### src/rtl/pc_target_unit.sv
// PC / branch-target unit: program counter, latched branch target and a circular
// return-address stack, updated on the multicycle controller's PC write strobe.
module pc_target_unit #(
    parameter int unsigned      WIDTH     = 32,
    parameter int unsigned      OFF_W     = 16,
    parameter int unsigned      SHIFT     = 2,
    parameter int unsigned      STEP      = 4,
    parameter int unsigned      RAS_DEPTH = 4,
    parameter logic [WIDTH-1:0] RESET_PC  = '0
) (
    input  logic             clk,
    input  logic             rst_n,
    input  logic             pc_we,
    input  logic [2:0]       mode,
    input  logic [OFF_W-1:0] offset,
    input  logic [WIDTH-1:0] reg_target,
    input  logic             tgt_latch,
    output logic [WIDTH-1:0] pc,
    output logic [WIDTH-1:0] target,
    output logic             misaligned,
    output logic             wrap,
    output logic             ras_full,
    output logic             ras_empty,
    output logic             ras_uflow
);

    localparam int unsigned  PTR_W        = $clog2(RAS_DEPTH);
    localparam logic [PTR_W:0] RAS_FULL_CNT = (PTR_W + 1)'(RAS_DEPTH);
    localparam logic [WIDTH:0] STEP_EXT   = (WIDTH + 1)'(STEP);

    localparam logic [2:0] MODE_SEQ    = 3'd0;
    localparam logic [2:0] MODE_BRANCH = 3'd1;
    localparam logic [2:0] MODE_JUMP   = 3'd2;
    localparam logic [2:0] MODE_REG    = 3'd3;
    localparam logic [2:0] MODE_CALL   = 3'd4;
    localparam logic [2:0] MODE_RET    = 3'd5;

    logic [WIDTH-1:0] pc_q, pc_d;
    logic [WIDTH-1:0] target_q, target_d;
    logic             misaligned_q, misaligned_d;
    logic             wrap_q, wrap_d;
    logic             uflow_q, uflow_d;
    logic [PTR_W-1:0] ptr_q, ptr_d;
    logic [PTR_W:0]   cnt_q, cnt_d;
    logic [WIDTH-1:0] ras_q [RAS_DEPTH];
    logic [WIDTH-1:0] ras_d [RAS_DEPTH];

    logic [WIDTH:0]   seq_sum;
    logic [WIDTH:0]   tgt_sum;
    logic [WIDTH-1:0] off_ext;
    logic [PTR_W-1:0] pop_ptr;

    always_comb begin
        seq_sum = {1'b0, pc_q} + STEP_EXT;
        off_ext = {{(WIDTH - OFF_W){offset[OFF_W-1]}}, offset} << SHIFT;
        tgt_sum = {1'b0, pc_q} + {1'b0, off_ext};
        pop_ptr = ptr_q - PTR_W'(1);

        pc_d     = pc_q;
        target_d = target_q;
        wrap_d   = 1'b0;
        uflow_d  = uflow_q;
        ptr_d    = ptr_q;
        cnt_d    = cnt_q;
        ras_d    = ras_q;

        // A negative offset wraps when the unsigned add does NOT carry (borrow past 0).
        if (tgt_latch) begin
            target_d = tgt_sum[WIDTH-1:0];
            wrap_d   = tgt_sum[WIDTH] ^ offset[OFF_W-1];
        end

        if (pc_we) begin
            case (mode)
                MODE_SEQ: begin
                    pc_d   = seq_sum[WIDTH-1:0];
                    wrap_d = wrap_d | seq_sum[WIDTH];
                end
                MODE_BRANCH: pc_d = target_q;
                MODE_JUMP:   pc_d = {pc_q[WIDTH-1:OFF_W+SHIFT], offset, {SHIFT{1'b0}}};
                MODE_REG:    pc_d = reg_target;
                MODE_CALL: begin
                    pc_d         = target_q;
                    ras_d[ptr_q] = seq_sum[WIDTH-1:0];
                    ptr_d        = ptr_q + PTR_W'(1);
                    wrap_d       = wrap_d | seq_sum[WIDTH];
                    // When full, the push lands on the oldest slot and the count saturates.
                    if (cnt_q != RAS_FULL_CNT) begin
                        cnt_d = cnt_q + (PTR_W + 1)'(1);
                    end
                end
                MODE_RET: begin
                    if (cnt_q != '0) begin
                        pc_d  = ras_q[pop_ptr];
                        ptr_d = pop_ptr;
                        cnt_d = cnt_q - (PTR_W + 1)'(1);
                    end else begin
                        pc_d    = reg_target;
                        uflow_d = 1'b1;
                    end
                end
                default: ;
            endcase
        end

        misaligned_d = |pc_d[SHIFT-1:0];
    end

    always_ff @(posedge clk or negedge rst_n) begin
        if (!rst_n) begin
            pc_q         <= RESET_PC;
            target_q     <= '0;
            misaligned_q <= |RESET_PC[SHIFT-1:0];
            wrap_q       <= 1'b0;
            uflow_q      <= 1'b0;
            ptr_q        <= '0;
            cnt_q        <= '0;
            ras_q        <= '{default: '0};
        end else begin
            pc_q         <= pc_d;
            target_q     <= target_d;
            misaligned_q <= misaligned_d;
            wrap_q       <= wrap_d;
            uflow_q      <= uflow_d;
            ptr_q        <= ptr_d;
            cnt_q        <= cnt_d;
            ras_q        <= ras_d;
        end
    end

    assign pc         = pc_q;
    assign target     = target_q;
    assign misaligned = misaligned_q;
    assign wrap       = wrap_q;
    assign ras_uflow  = uflow_q;
    assign ras_full   = (cnt_q == RAS_FULL_CNT);
    assign ras_empty  = (cnt_q == '0);

endmodule
### config.mk
export PLATFORM = ihp-sg13g2
export DESIGN_NAME = pc_target_unit
export DESIGN_NICKNAME = d
export VERILOG_FILES = /design/src/rtl/pc_target_unit.sv
export SDC_FILE = /design/constraint.sdc
export NUM_CORES = 1
export LEC_CHECK = 0
export ABC_AREA = 1
export BUFFER_PORTS_ARGS = -buffer_cell sg13g2_buf_4
export CORE_ASPECT_RATIO = 1.2
export CORE_MARGIN = 25
export CORE_UTILIZATION = 63
export CTS_BUF_LIST = sg13g2_buf_16
export CTS_CLUSTER_DIAMETER = 100
export DETAILED_ROUTE_END_ITERATION = 8
export PLACE_DENSITY = 0.88
export REMOVE_ABC_BUFFERS = 1
export SLEW_MARGIN = 20
export SYNTH_ARGS = -nofsm -noshare
export SYNTH_HDL_FRONTEND = slang
export SYNTH_SLANG_ARGS = --single-unit
### constraint.sdc
create_clock -name clk -period 7.5 [get_ports clk]
set_input_delay 1.5 -clock clk [delete_from_list [all_inputs] [get_ports clk]]
set_output_delay 1.5 -clock clk [all_outputs]
set_load 0.02 [all_outputs]
# After elaboration in Yosys (flattened, before gate mapping)
# Cells that the tools add are included.
totals:
  register_bits: 200
  inputBits: 55
  out_inout_bits: 69
op_classes:
  n_addsub: 6
  n_lt_le_gt_ge: 3
  n_eq_ne: 9
  n_mux: 17
  bitwise: 6
  reduce_logical: 16
op_table:
  columns: ["operator", "n"]
  rows:
  - ["$pmux W32 S5", 1]
  - ["$bwmux W128", 1]
  - ["$mux W32", 4]
  - ["$bmux W32 S2", 1]
  - ["$demux W32 S2", 1]
  - ["$add A32 B3 Y33 const B", 1]
  - ["$add A32 B32 Y33", 1]
  - ["$eq A3 B3 Y1 const B", 3]
  - ["$reduce_and A3 Y1", 3]
  - ["$eq A3 B2 Y1 const B", 2]
  - ["$ge A3 B3 Y1 const B", 2]
  - ["$logic_not A3 Y1", 2]
  - ["$mux W3", 2]
  - ["$not A2 Y3", 2]
  - ["$pmux W3 S2", 1]
  - ["$reduce_or A2 Y1", 3]
  - ["$reduce_bool A5 Y1", 1]
  - ["$mux W2", 2]
  - ["$ne A2 B2 Y1 const B", 2]
  - ["$pmux W2 S2", 1]
  - ["$reduce_and A2 Y1", 2]
  - ["$reduce_and A4 Y1", 1]
  - ["$reduce_bool A4 Y1", 1]
  - ["$add A3 B1 Y3 const B", 1]
  - ["13 further kinds", 16]

# Logic depth before layout (Yosys ltp)
# Gate-level depths: netlist of the first run.
logic_depth:
  depth_word: 9
  depth_mapped: 30

# Worst setup path before layout of the first run
# Ideal clock, no wire load.
synth_timing:
  kind: "input -> register"
  start: "input offset[0]"
  end: "register target_q[30], in the netlist target[30]"
  setup_ps: 120
  t_arrival_ps: 3152
  required_ps: 7380
  path_slack_ps: 4228
  path_stages: 29
  path_cell_list: "nand2_1 -> inv_1 -> a21oi_1 -> nand2_1 -> nand3_1 -> nand2_1 -> nand2b_1 -> nand2b_1 -> nand3b_1 -> nand2_1 -> nand3_1 -> nand2_1 -> nand3_1 -> nand2_1 -> nand2_1 -> nand2_1 -> nand2_1 -> nand2_1 -> nand3_1 -> nand2_1 -> nand2_1 -> nand2_1 -> nand2_1 -> nand2_1 -> nand2_1 -> nand2_1 -> nand2_1 -> nand3_1 -> nand2_1"
synth_via:
  elab_chain_cells: 1
synth_lines:
  columns: ["element", "line_no", "rtl"]
  rows:
  - ["start, declared", "15", "input logic [OFF_W-1:0] offset,"]
  - ["$add A32 B32 Y33", "56", "tgt_sum = {1'b0, pc_q} + {1'b0, off_ext};"]
  - ["end signal, assigned", "121", "target_q <= target_d;"]
  - ["end, declared", "39", "logic [WIDTH-1:0] target_q, target_d;"]
# No other way between the ends.
# A chain may end at the register's enable or synchronous reset.

# Worst setup path in the final report of the first run
layout_timing:
  start: "input offset[1]"
  end: "register wrap_q, in the netlist wrap"
layout_via:
  elab_chain_cells: 6
layout_lines:
  columns: ["element", "line_no", "rtl"]
  rows:
  - ["$add A32 B32 Y33 *", "56", null]
  - ["$xor A1 B1 Y1 *", "70", "wrap_d = tgt_sum[WIDTH] ^ offset[OFF_W-1];"]
  - ["$mux W1 *", "68", "if (tgt_latch) begin"]
  - ["$or A1 B1 Y1", "77, 86", null]
  - ["$mux W1", null, null]
  - ["$mux W1 *", "73", "if (pc_we) begin"]
  - ["via wrap_d", "41", "logic wrap_q, wrap_d;"]
  - ["end signal, assigned", "123", "wrap_q <= wrap_d;"]
  - ["end, declared", "41", null]
# Mark *: on every way through the listed nets, which the timed path passes. The rest lies on a longest branch.

==> impl_metrics.tcl, run 1 <==
set metrics [dict create \
    status "finished with violations" \
    violations "max-fanout violations" \
    first_global_vias 9919 \
    synth_common_cells "dfrbpq_1, nand2_1, a21oi_1, nor2_1, a22oi_1" \
    n_fill_cell 1122 \
    placed_cell_area_mm2 0.02135 \
    cts.root.buffer_cell "buf_16" \
    yosysMostFrequentCell "dfrbpq_1" \
    cp_data_arrival_time_ps 3910 \
    yosys_most_used_dff "dfrbpq_1" \
    avgRoutedWirePerCell_um 30.08 \
    clock.fmax_ghz 0.2669 \
    fin_tns_setup_ps 0 \
    synth_seq_cells 200 \
    grt_max_degree 17 \
    worst-path-max-fanout 3 \
    drv_fanout 1 \
    ys_seq_area_frac 0.5089 \
    clock-sinks 200 \
    crit_path_top_delay_cell "a21oi_1" \
    vdd.ir_drop.worst_v 0.002019 \
    hold_class "reg2reg" \
    hold_viol 0 \
    grt_pass1_wl_um 70040 \
    grt.overflow.total 0 \
    power_density_mw_per_mm2 192.5 \
    grt_util_all_layers 0.1168 \
    stdcell_count 1498 \
    rows 50 \
    taps 0 \
    cp-start-kind "input port" \
    h-tree-depth 5 \
    antenna_cells 0 \
    multi_input_area_mm2 0.008346 \
    path_clk_slew_ps 20 \
    fin_nets 1547 \
    dieArea_mm2 0.05062 \
    synthTopCellsByArea "dfrbpq_1, a21oi_1, nand2_1" \
    dp_hpwl_um 32290 \
    yosysUniqueCellTypes 30 \
    vias_per_cell 6.861 \
    rr_worst_depth 22 \
    routed_wirelength_um 45070 \
    pre_cts_slack_ps 3595 \
    finalInstanceArea_mm2 0.02362 \
    ioPinCount 124 \
    cts_made_buffers 49 \
    hold_buffers 0 \
    hold_ws_ps 292.1 \
    initial_utilization 0.6413 \
    leakagePower_nw 611.9 \
    drc 0 \
    rsz0062_at_grt "no" \
    cts_tree "done" \
    critPathMostFrequentCell "nand2_1" \
    crit_required_ps 7660 \
    setup_violations 0 \
    skew_ps 13.21 \
    relSlewSlack 0.8213 \
    drt_iter0_drc 730 \
    cpPeakStageDelay_ps 190 \
    clock_latency_ps 300 \
    yosys_warnings 1 \
    seq_area_mm2 0.009798 \
    worst_setup_path_end_kind "register" \
    coreArea_mm2 0.03003 \
    chipWidth_um 209.6 \
    syn_to_final_growth_pct 22.65 \
    ant_nets 0 \
    vias 10280 \
    dp.cells 1441 \
    gp_congestion 0.5297 \
    hold_depth 1 \
    syn-mean-instance-area_um2 15.13 \
    dr.pass1.iters 5 \
    post-route-period-util 0.4996 \
    syn_area_mm2 0.01926 \
    post-route-min-period_ps 3747 \
    cts-resized-gates 0 \
    maxSlewViolCount 0 \
    clockBufferDepth 3 \
    worst_pin_slew_ps 448.1 \
    port_buffers 123 \
    die_h_um 241.5 \
    finalWorstSetupSlack_ps 3753 \
    syn_inst 1273 \
    postCtsSetupBuffers 0 \
    cap_violations 0 \
    netlist.area_leader.share 0.5089 \
    synth_area_leader_cell "dfrbpq_1" \
    antenna_found_initial 0 \
    drive_gt1_frac 0.1235 \
    crit_type "in2reg" \
]
## power breakdown
group	internal, mW	switching, mW	total, mW
clock network	0.950	0.386	1.34
logic	0.406	0.564	0.970
registers	2.03	0.207	2.24
## routing by layer
| metal | track usage | up-vias | wire (µm) |
|---|---|---|---|
| Metal5 | 0 | - | 26 |
| Metal4 | 0.009594 | 7 | 3581 |
| Metal3 | 0.1650 | 558 | 18320 |
| Metal2 | 0.3104 | 4789 | 23130 |
| Metal1 | - | 4924 | - |
## cells by family after synthesis
| group | synth area share |
|---|---|
| mux | 0.02168 |
| simple gates | 0.2135 |
| buf+inv | 0.05777 |
| compound gates | 0.1650 |
| flops | 0.5089 |
| xor+xnor | 0.03317 |
## layout make-up
cell class | instances | share of cell area
clock inverters | 8 | 0.001844
flip-flops and latches | 200 | 0.4148
multi-input cells | 898 | 0.3534
inverters | 98 | 0.02274
repair buffers | 245 | 0.1131
clock buffers | 49 | 0.09411
## metrics by stage
stage,util,power (mW)
6_report,0.7865,4.548
4_1_cts,0.7865,4.534
5_1_grt,0.7865,4.715
3_5_place_dp,0.7111,3.156
3_3_place_gp,0.7111,3.107
2_1_floorplan,-,2.758
## flip-flops by register name, indices dropped and copies added, names as in the netlist
register	cells
cnt_q	3
target	32
ras_q	128
pc	32
ptr_q	2
wrap	1
ras_uflow	1
misaligned	1
## worst max-delay path: cells and delay by family
kind / cells / cell delay [ps]
AOI/OAI and AO/OA: 1 / 190
buffers and inverters: 2 / 90
and+or+nand+nor: 27 / 2120
## final timing paths
| kind | slack, ps | start | endpoint |
|---|---|---|---|
| setup reg to reg | 3850 | pc[3] | ras_q[95] |
| hold reg to reg | 290 | ras_uflow | ras_uflow |
| setup / recovery | 3750 | offset[1] | wrap |
| hold / removal | 290 | ras_uflow | ras_uflow |
| min in group asynchronous | 1430 | rst_n | wrap |
| max in group asynchronous | 4660 | rst_n | target[10] |
## cells in the final DEF (no fill, tap or decap), types with 8 or more instances in the layout
cell type,instances
dfrbpq_1,200
nand2_1,180
a21oi_1,178
nor2_1,168
buf_4,123
buf_1,122
inv_1,104
a22oi_1,102
nand3_1,56
buf_16,49
nor2b_1,34
xnor2_1,25
nand2b_1,23
mux2_1,23
o21ai_1,21
xor2_1,19
nor4_1,15
a21o_1,14
nor2_2,8
and4_1,8
No activity file was read; power rests on OpenSTA's default activity.
==> inputs of run 2 (changes only) <==
--- a/config.mk
+++ b/config.mk
@@ -9,11 +9,11 @@
 export BUFFER_PORTS_ARGS = -buffer_cell sg13g2_buf_4
 export CORE_ASPECT_RATIO = 1.2
 export CORE_MARGIN = 25
-export CORE_UTILIZATION = 63
+export CORE_UTILIZATION = 59
 export CTS_BUF_LIST = sg13g2_buf_16
 export CTS_CLUSTER_DIAMETER = 100
 export DETAILED_ROUTE_END_ITERATION = 8
-export PLACE_DENSITY = 0.88
+export PLACE_DENSITY = 0.83
 export REMOVE_ABC_BUFFERS = 1
 export SLEW_MARGIN = 20
 export SYNTH_ARGS = -nofsm -noshare
==> constraint.sdc (replaced) <==
create_clock -name clk -period 3.9 [get_ports clk]
set_input_delay 0.78 -clock clk [delete_from_list [all_inputs] [get_ports clk]]
set_output_delay 0.78 -clock clk [all_outputs]
set_load 0.02 [all_outputs]
==> impl_metrics.tcl, run 2 (synthesized netlist as in run 1, its figures left out) <==
set metrics [dict create \
    die_h_um 247.9 \
    worst_pin_slew_ps 542.3 \
    post-route-period-util 0.8909 \
    worst-path-max-fanout 6 \
    port_buffers 123 \
    leakagePower_nw 699.6 \
    clock_latency_ps 290 \
    cp.depth 23 \
    r2r-end "pc[31]" \
    setup_violations 0 \
    status "finished with violations" \
    drv_fanout 1 \
    post-route-min-period_ps 3475 \
    grt_max_degree 17 \
    power_density_mw_per_mm2 367.0 \
    chipWidth_um 214.9 \
    power.share.clock 0.295 \
    cp-start-kind "register" \
    hold_buffers 0 \
    r2r_slack_ps 430 \
    ant_nets 0 \
    worst_setup_path_end_kind "register" \
    gp_congestion 0.5472 \
    cp_data_arrival_time_ps 3620 \
    initial_utilization 0.6085 \
    maxSlewViolCount 0 \
    cpPeakStageDelay_ps 240 \
    cap_violations 0 \
    rr_worst_depth 23 \
    antenna_found_initial 0 \
    final_cell_mix "dfrbpq_1, nand2_1, a21oi_1" \
    pre_cts_slack_ps 447.9 \
    seqPwrFrac 0.494 \
    rsz0062_at_grt "no" \
    clock.fmax_ghz 0.2878 \
    fin_nets 1551 \
    clockBufferDepth 3 \
    dr.pass1.iters 5 \
    relSlewSlack 0.7837 \
    final_common_cell "dfrbpq_1" \
    crit_path_top_delay_cell "dfrbpq_1" \
    cts_made_buffers 49 \
    grt_util_all_layers 0.1090 \
    cts_tree "done" \
    rows 51 \
    skew_ps 7.421 \
    coreArea_mm2 0.03165 \
    dieArea_mm2 0.05328 \
    largest_reg_flops 128 \
    worstHoldStart "ras_uflow" \
    dp_hpwl_um 32590 \
    vias 9857 \
    startpoint "pc[3]" \
    largest_register "ras_q" \
    path_clk_slew_ps 20 \
    hold_viol 0 \
    vias_per_cell 6.563 \
    switching_share 0.2487 \
    p_total_mw 8.682 \
    cts.root.buffer_cell "buf_16" \
    n_fill_cell 1324 \
    violations "max-fanout violations" \
    hold_class "reg2reg" \
    crit_end "pc[31]" \
    cp_cell_sequence "nand3_1 > nor2_2 > nand3_1 > nor2_2 > nand3_1 > nor2_2 > nand3_1 > nor2_2 > nand3_1 > nand2b_2 > nor2_2 > nand3_1 > nand2b_1 > nor2_2 > nand4_1 > buf_2 > nor2_2 > nand3_1 > nor2_2 > nand2_2 > xnor2_1 > nand2_1 > a22oi_1" \
    crit_required_ps 4050 \
    avgRoutedWirePerCell_um 28.97 \
    first_global_vias 9772 \
    cpLargestDelayFamily "simple AND/OR/NAND/NOR gates" \
    h-tree-depth 5 \
    grt_pass1_wl_um 68020 \
    multi_input_area_mm2 0.008346 \
    seq_area_mm2 0.009798 \
    vdd.ir_drop.worst_v 0.005267 \
    switchingPower_mw 2.159 \
    worstReg2RegStart "pc[3]" \
    drive_gt1_frac 0.1258 \
    drt_iter0_drc 784 \
    power.internal_mw 6.522 \
    fin_tns_setup_ps 0 \
    critPathMostFrequentCell "nor2_2" \
    antenna_cells 0 \
    ioPinCount 124 \
    taps 0 \
    clock-sinks 200 \
    crit_type "reg2reg" \
    grt.overflow.total 0 \
    critPathBufInv 1 \
    finalWorstSetupSlack_ps 425.4 \
    routed_wirelength_um 43510 \
    p_comb_frac 0.211 \
    syn_to_final_growth_pct 22.84 \
    drc 0 \
]
[run 2: cell count changes in the layout (fill, tap and decap cells not counted), sizes merged]
| cell | previous run | this run |
|---|---|---|
| buf | 294 | 298 |
[run 2: cell type report]
type,instances,area share
flip-flops and latches,200,0.4142
multi-input cells,898,0.3528
repair buffers,249,0.1144
clock buffers,49,0.09396
inverters,98,0.02270
clock inverters,8,0.001841
[run 2: layer usage]
layer	GRT usage	up-vias	wire length, µm
Metal1	-	4924	-
Metal3	0.1643	359	18440
Metal4	0.003428	6	1889
Metal5	0	-	8
Metal2	0.2794	4568	23180
[run 2: power groups by stage]
stage	Combinational, mW	Sequential, mW	Clock, mW
after detailed placement	1.79	4.28	0
after floorplan	1.02	4.28	0
after CTS	1.82	4.28	2.56
final	1.83	4.29	2.56
after global placement	1.72	4.26	0
after global routing	2.03	4.35	2.65
[run 2: worst min-delay path by stage]
stage,to,depth (start not counted)
floorplan,ras_q[66],2
global placement,ras_uflow,1
detailed placement,ras_uflow,1
CTS,ras_uflow,1
global route,ras_uflow,1
finish,ras_uflow,1
[run 2: what timing repair did]
action / CTS / global route
endpoints found under the setup margin: 0 / 10
setup buffers: 0 / 4
resized for setup: 0 / 0
[run 2: through the flow]
stage | area, µm² | hold WS, ps | util | cells
after floorplan | 18680 | 268.2 | - | 1196
after global placement | 21360 | 277.9 | 0.6749 | 1441
after detailed placement | 21360 | 285.0 | 0.6749 | 1441
after CTS | 23620 | 291.2 | 0.7465 | 1498
after global routing | 23650 | 306.2 | 0.7474 | 1502
final | 23650 | 288.7 | 0.7474 | 1502
[run 2: worst reg2reg max path, stage delays in order (launching register included)]
cell      delay, ps
dfrbpq_1        240
nand3_1         230
nor2_2          140
nand3_1         180
nor2_2          130
nand3_1         200
nor2_2          130
nand3_1         170
nor2_2          110
nand3_1         190
nand2b_2        200
nor2_2           90
nand3_1         170
nand2b_1        150
nor2_2           80
nand4_1          90
buf_2           110
nor2_2           70
nand3_1         170
nor2_2          100
nand2_2          80
xnor2_1         130
nand2_1          70
a22oi_1          80
==> inputs of run 3 (changes only) <==
--- a/config.mk
+++ b/config.mk
@@ -9,11 +9,11 @@
 export BUFFER_PORTS_ARGS = -buffer_cell sg13g2_buf_4
 export CORE_ASPECT_RATIO = 1.2
 export CORE_MARGIN = 25
-export CORE_UTILIZATION = 59
+export CORE_UTILIZATION = 36
 export CTS_BUF_LIST = sg13g2_buf_16
 export CTS_CLUSTER_DIAMETER = 100
 export DETAILED_ROUTE_END_ITERATION = 8
-export PLACE_DENSITY = 0.83
+export PLACE_DENSITY = 0.55
 export REMOVE_ABC_BUFFERS = 1
 export SLEW_MARGIN = 20
 export SYNTH_ARGS = -nofsm -noshare
==> impl_metrics.tcl, run 3 (synthesized netlist as in run 1, its figures left out) <==
set metrics [dict create \
    n_fill_cell 3162 \
    grt_pass1_wl_um 70420 \
    drt_iter0_drc 464 \
    cp_cell_sequence "nand3_1 > nor2_2 > nand3_1 > nor2_2 > nand3_1 > nor2_2 > nand3_1 > nor2_2 > nand3_1 > nand2b_2 > nor2_2 > nand3_1 > nand2b_1 > nor2_2 > nand4_1 > nor2_2 > nand3_1 > buf_4 > nor2_2 > nand2_2 > xnor2_1 > nand2_1 > a22oi_1" \
    hold_class "reg2reg" \
    cts-resized-gates 0 \
    cts.root.buffer_cell "buf_16" \
    antenna_found_initial 0 \
    relSlewSlack 0.8075 \
    clock-sinks 200 \
    grt_util_all_layers 0.07610 \
    syn_to_final_growth_pct 22.80 \
    fin_tns_setup_ps 0 \
    fin_nets 1550 \
    final_common_cell "dfrbpq_1" \
    port_buffers 123 \
    seq_area_mm2 0.009798 \
    cp_data_arrival_time_ps 3610 \
    vias 9526 \
    chipWidth_um 261.1 \
    setup_violations 0 \
    multi_input_area_mm2 0.008346 \
    crit_type "reg2reg" \
    rsz0062_at_grt "no" \
    hold_viol 0 \
    gp_congestion 0.5384 \
    vias_per_cell 6.346 \
    worst-path-max-fanout 6 \
    die_h_um 303.4 \
    taps 0 \
    post-route-period-util 0.8827 \
    ioPinCount 124 \
    skew_ps 4.045 \
    drive_gt1_frac 0.1239 \
    clockBufferDepth 3 \
    finalInstanceArea_mm2 0.02365 \
    drv_fanout 1 \
    post-route-min-period_ps 3443 \
    grt.overflow.total 0 \
    vdd.ir_drop.worst_v 0.007115 \
    crit_path_top_delay_cell "dfrbpq_1" \
    clock_latency_ps 290 \
    violations "max-fanout violations" \
    crit_required_ps 4060 \
    clock.fmax_ghz 0.2905 \
    cp-start-kind "register" \
    ant_nets 0 \
    worst_pin_slew_ps 482.7 \
    first_global_vias 10000 \
    hold_buffers 0 \
    routed_wirelength_um 45880 \
    dieArea_mm2 0.07921 \
    rows 66 \
    cpPeakStageDelay_ps 250 \
    coreArea_mm2 0.05245 \
    drc 0 \
    pre_cts_slack_ps 412.5 \
    status "finished with violations" \
    placed_cell_area_mm2 0.02136 \
    antenna_cells 0 \
    dr.pass1.iters 5 \
    critPathMostFrequentCell "nor2_2" \
    final_cell_mix "dfrbpq_1, nand2_1, a21oi_1" \
    path_clk_slew_ps 20 \
    cap_violations 0 \
    cts_tree "done" \
    power_density_mw_per_mm2 365.3 \
    dp_hpwl_um 36080 \
    maxSlewViolCount 0 \
    h-tree-depth 5 \
    grt_max_degree 17 \
    cts_made_buffers 49 \
    initial_utilization 0.3671 \
    largest_reg_flops 128 \
    largest_register "ras_q" \
    avgRoutedWirePerCell_um 30.57 \
    finalWorstSetupSlack_ps 457.4 \
    worst_setup_path_end_kind "register" \
    leakagePower_nw 1948 \
]
run 3: final timing paths:
path                          start  slack, ps  cells past startpoint       end
max in group asynchronous     rst_n       2190                      5    pc[21]
min                        cnt_q[0]        290                      1  cnt_q[0]
max                           pc[3]        460                     23    pc[31]
min reg2reg                cnt_q[0]        290                      1  cnt_q[0]
max reg2reg                   pc[3]        460                     23    pc[31]
min in group asynchronous     rst_n        720                      1     pc[6]
run 3: worst max-delay path: cells and delay by family, from the launching register on:
kind	cells	cell delay, ps
AO/OA/AOI/OAI	1	70
XOR/XNOR	1	120
buffers and inverters	1	100
AND/OR/NAND/NOR	20	2780
flip-flops	1	250
run 3: per-stage QoR:
stage,power (mW),hold slack [ps],utilization,instances
2_1_floorplan,5.304,268.2,-,1196
4_1_cts,8.680,288.5,0.4504,1499
6_report,8.638,287.3,0.4508,1501
5_1_grt,9.026,305.1,0.4508,1501
3_3_place_gp,6.062,277.1,0.4072,1442
3_5_place_dp,6.090,283.3,0.4072,1442
run 3: layout make-up:
type / instances / area share
inverters: 98 / 0.02271
multi-input cells: 898 / 0.3529
clock buffers: 49 / 0.09399
clock inverters: 8 / 0.001841
repair buffers: 248 / 0.1142
flip-flops and latches: 200 / 0.4143
run 3: per-layer routing:
metal | up-vias | GRT usage | wire length (µm)
Metal1 | 4920 | - | -
Metal2 | 4472 | 0.1792 | 23360
Metal3 | 134 | 0.1284 | 21470
Metal4 | 0 | 0.001780 | 1053
Metal5 | - | 0 | 0
run 3: power by group:
group	total (mW)	internal (mW)	switching [mW]
Clock	2.58	1.83	0.748
Combinational	1.79	0.781	1.01
Sequential	4.28	3.91	0.363
run 3: what timing repair did:
action                                  CTS  global route
endpoints found under the hold margin     0             0
setup buffers                             0             2
endpoints found under the setup margin    0            10
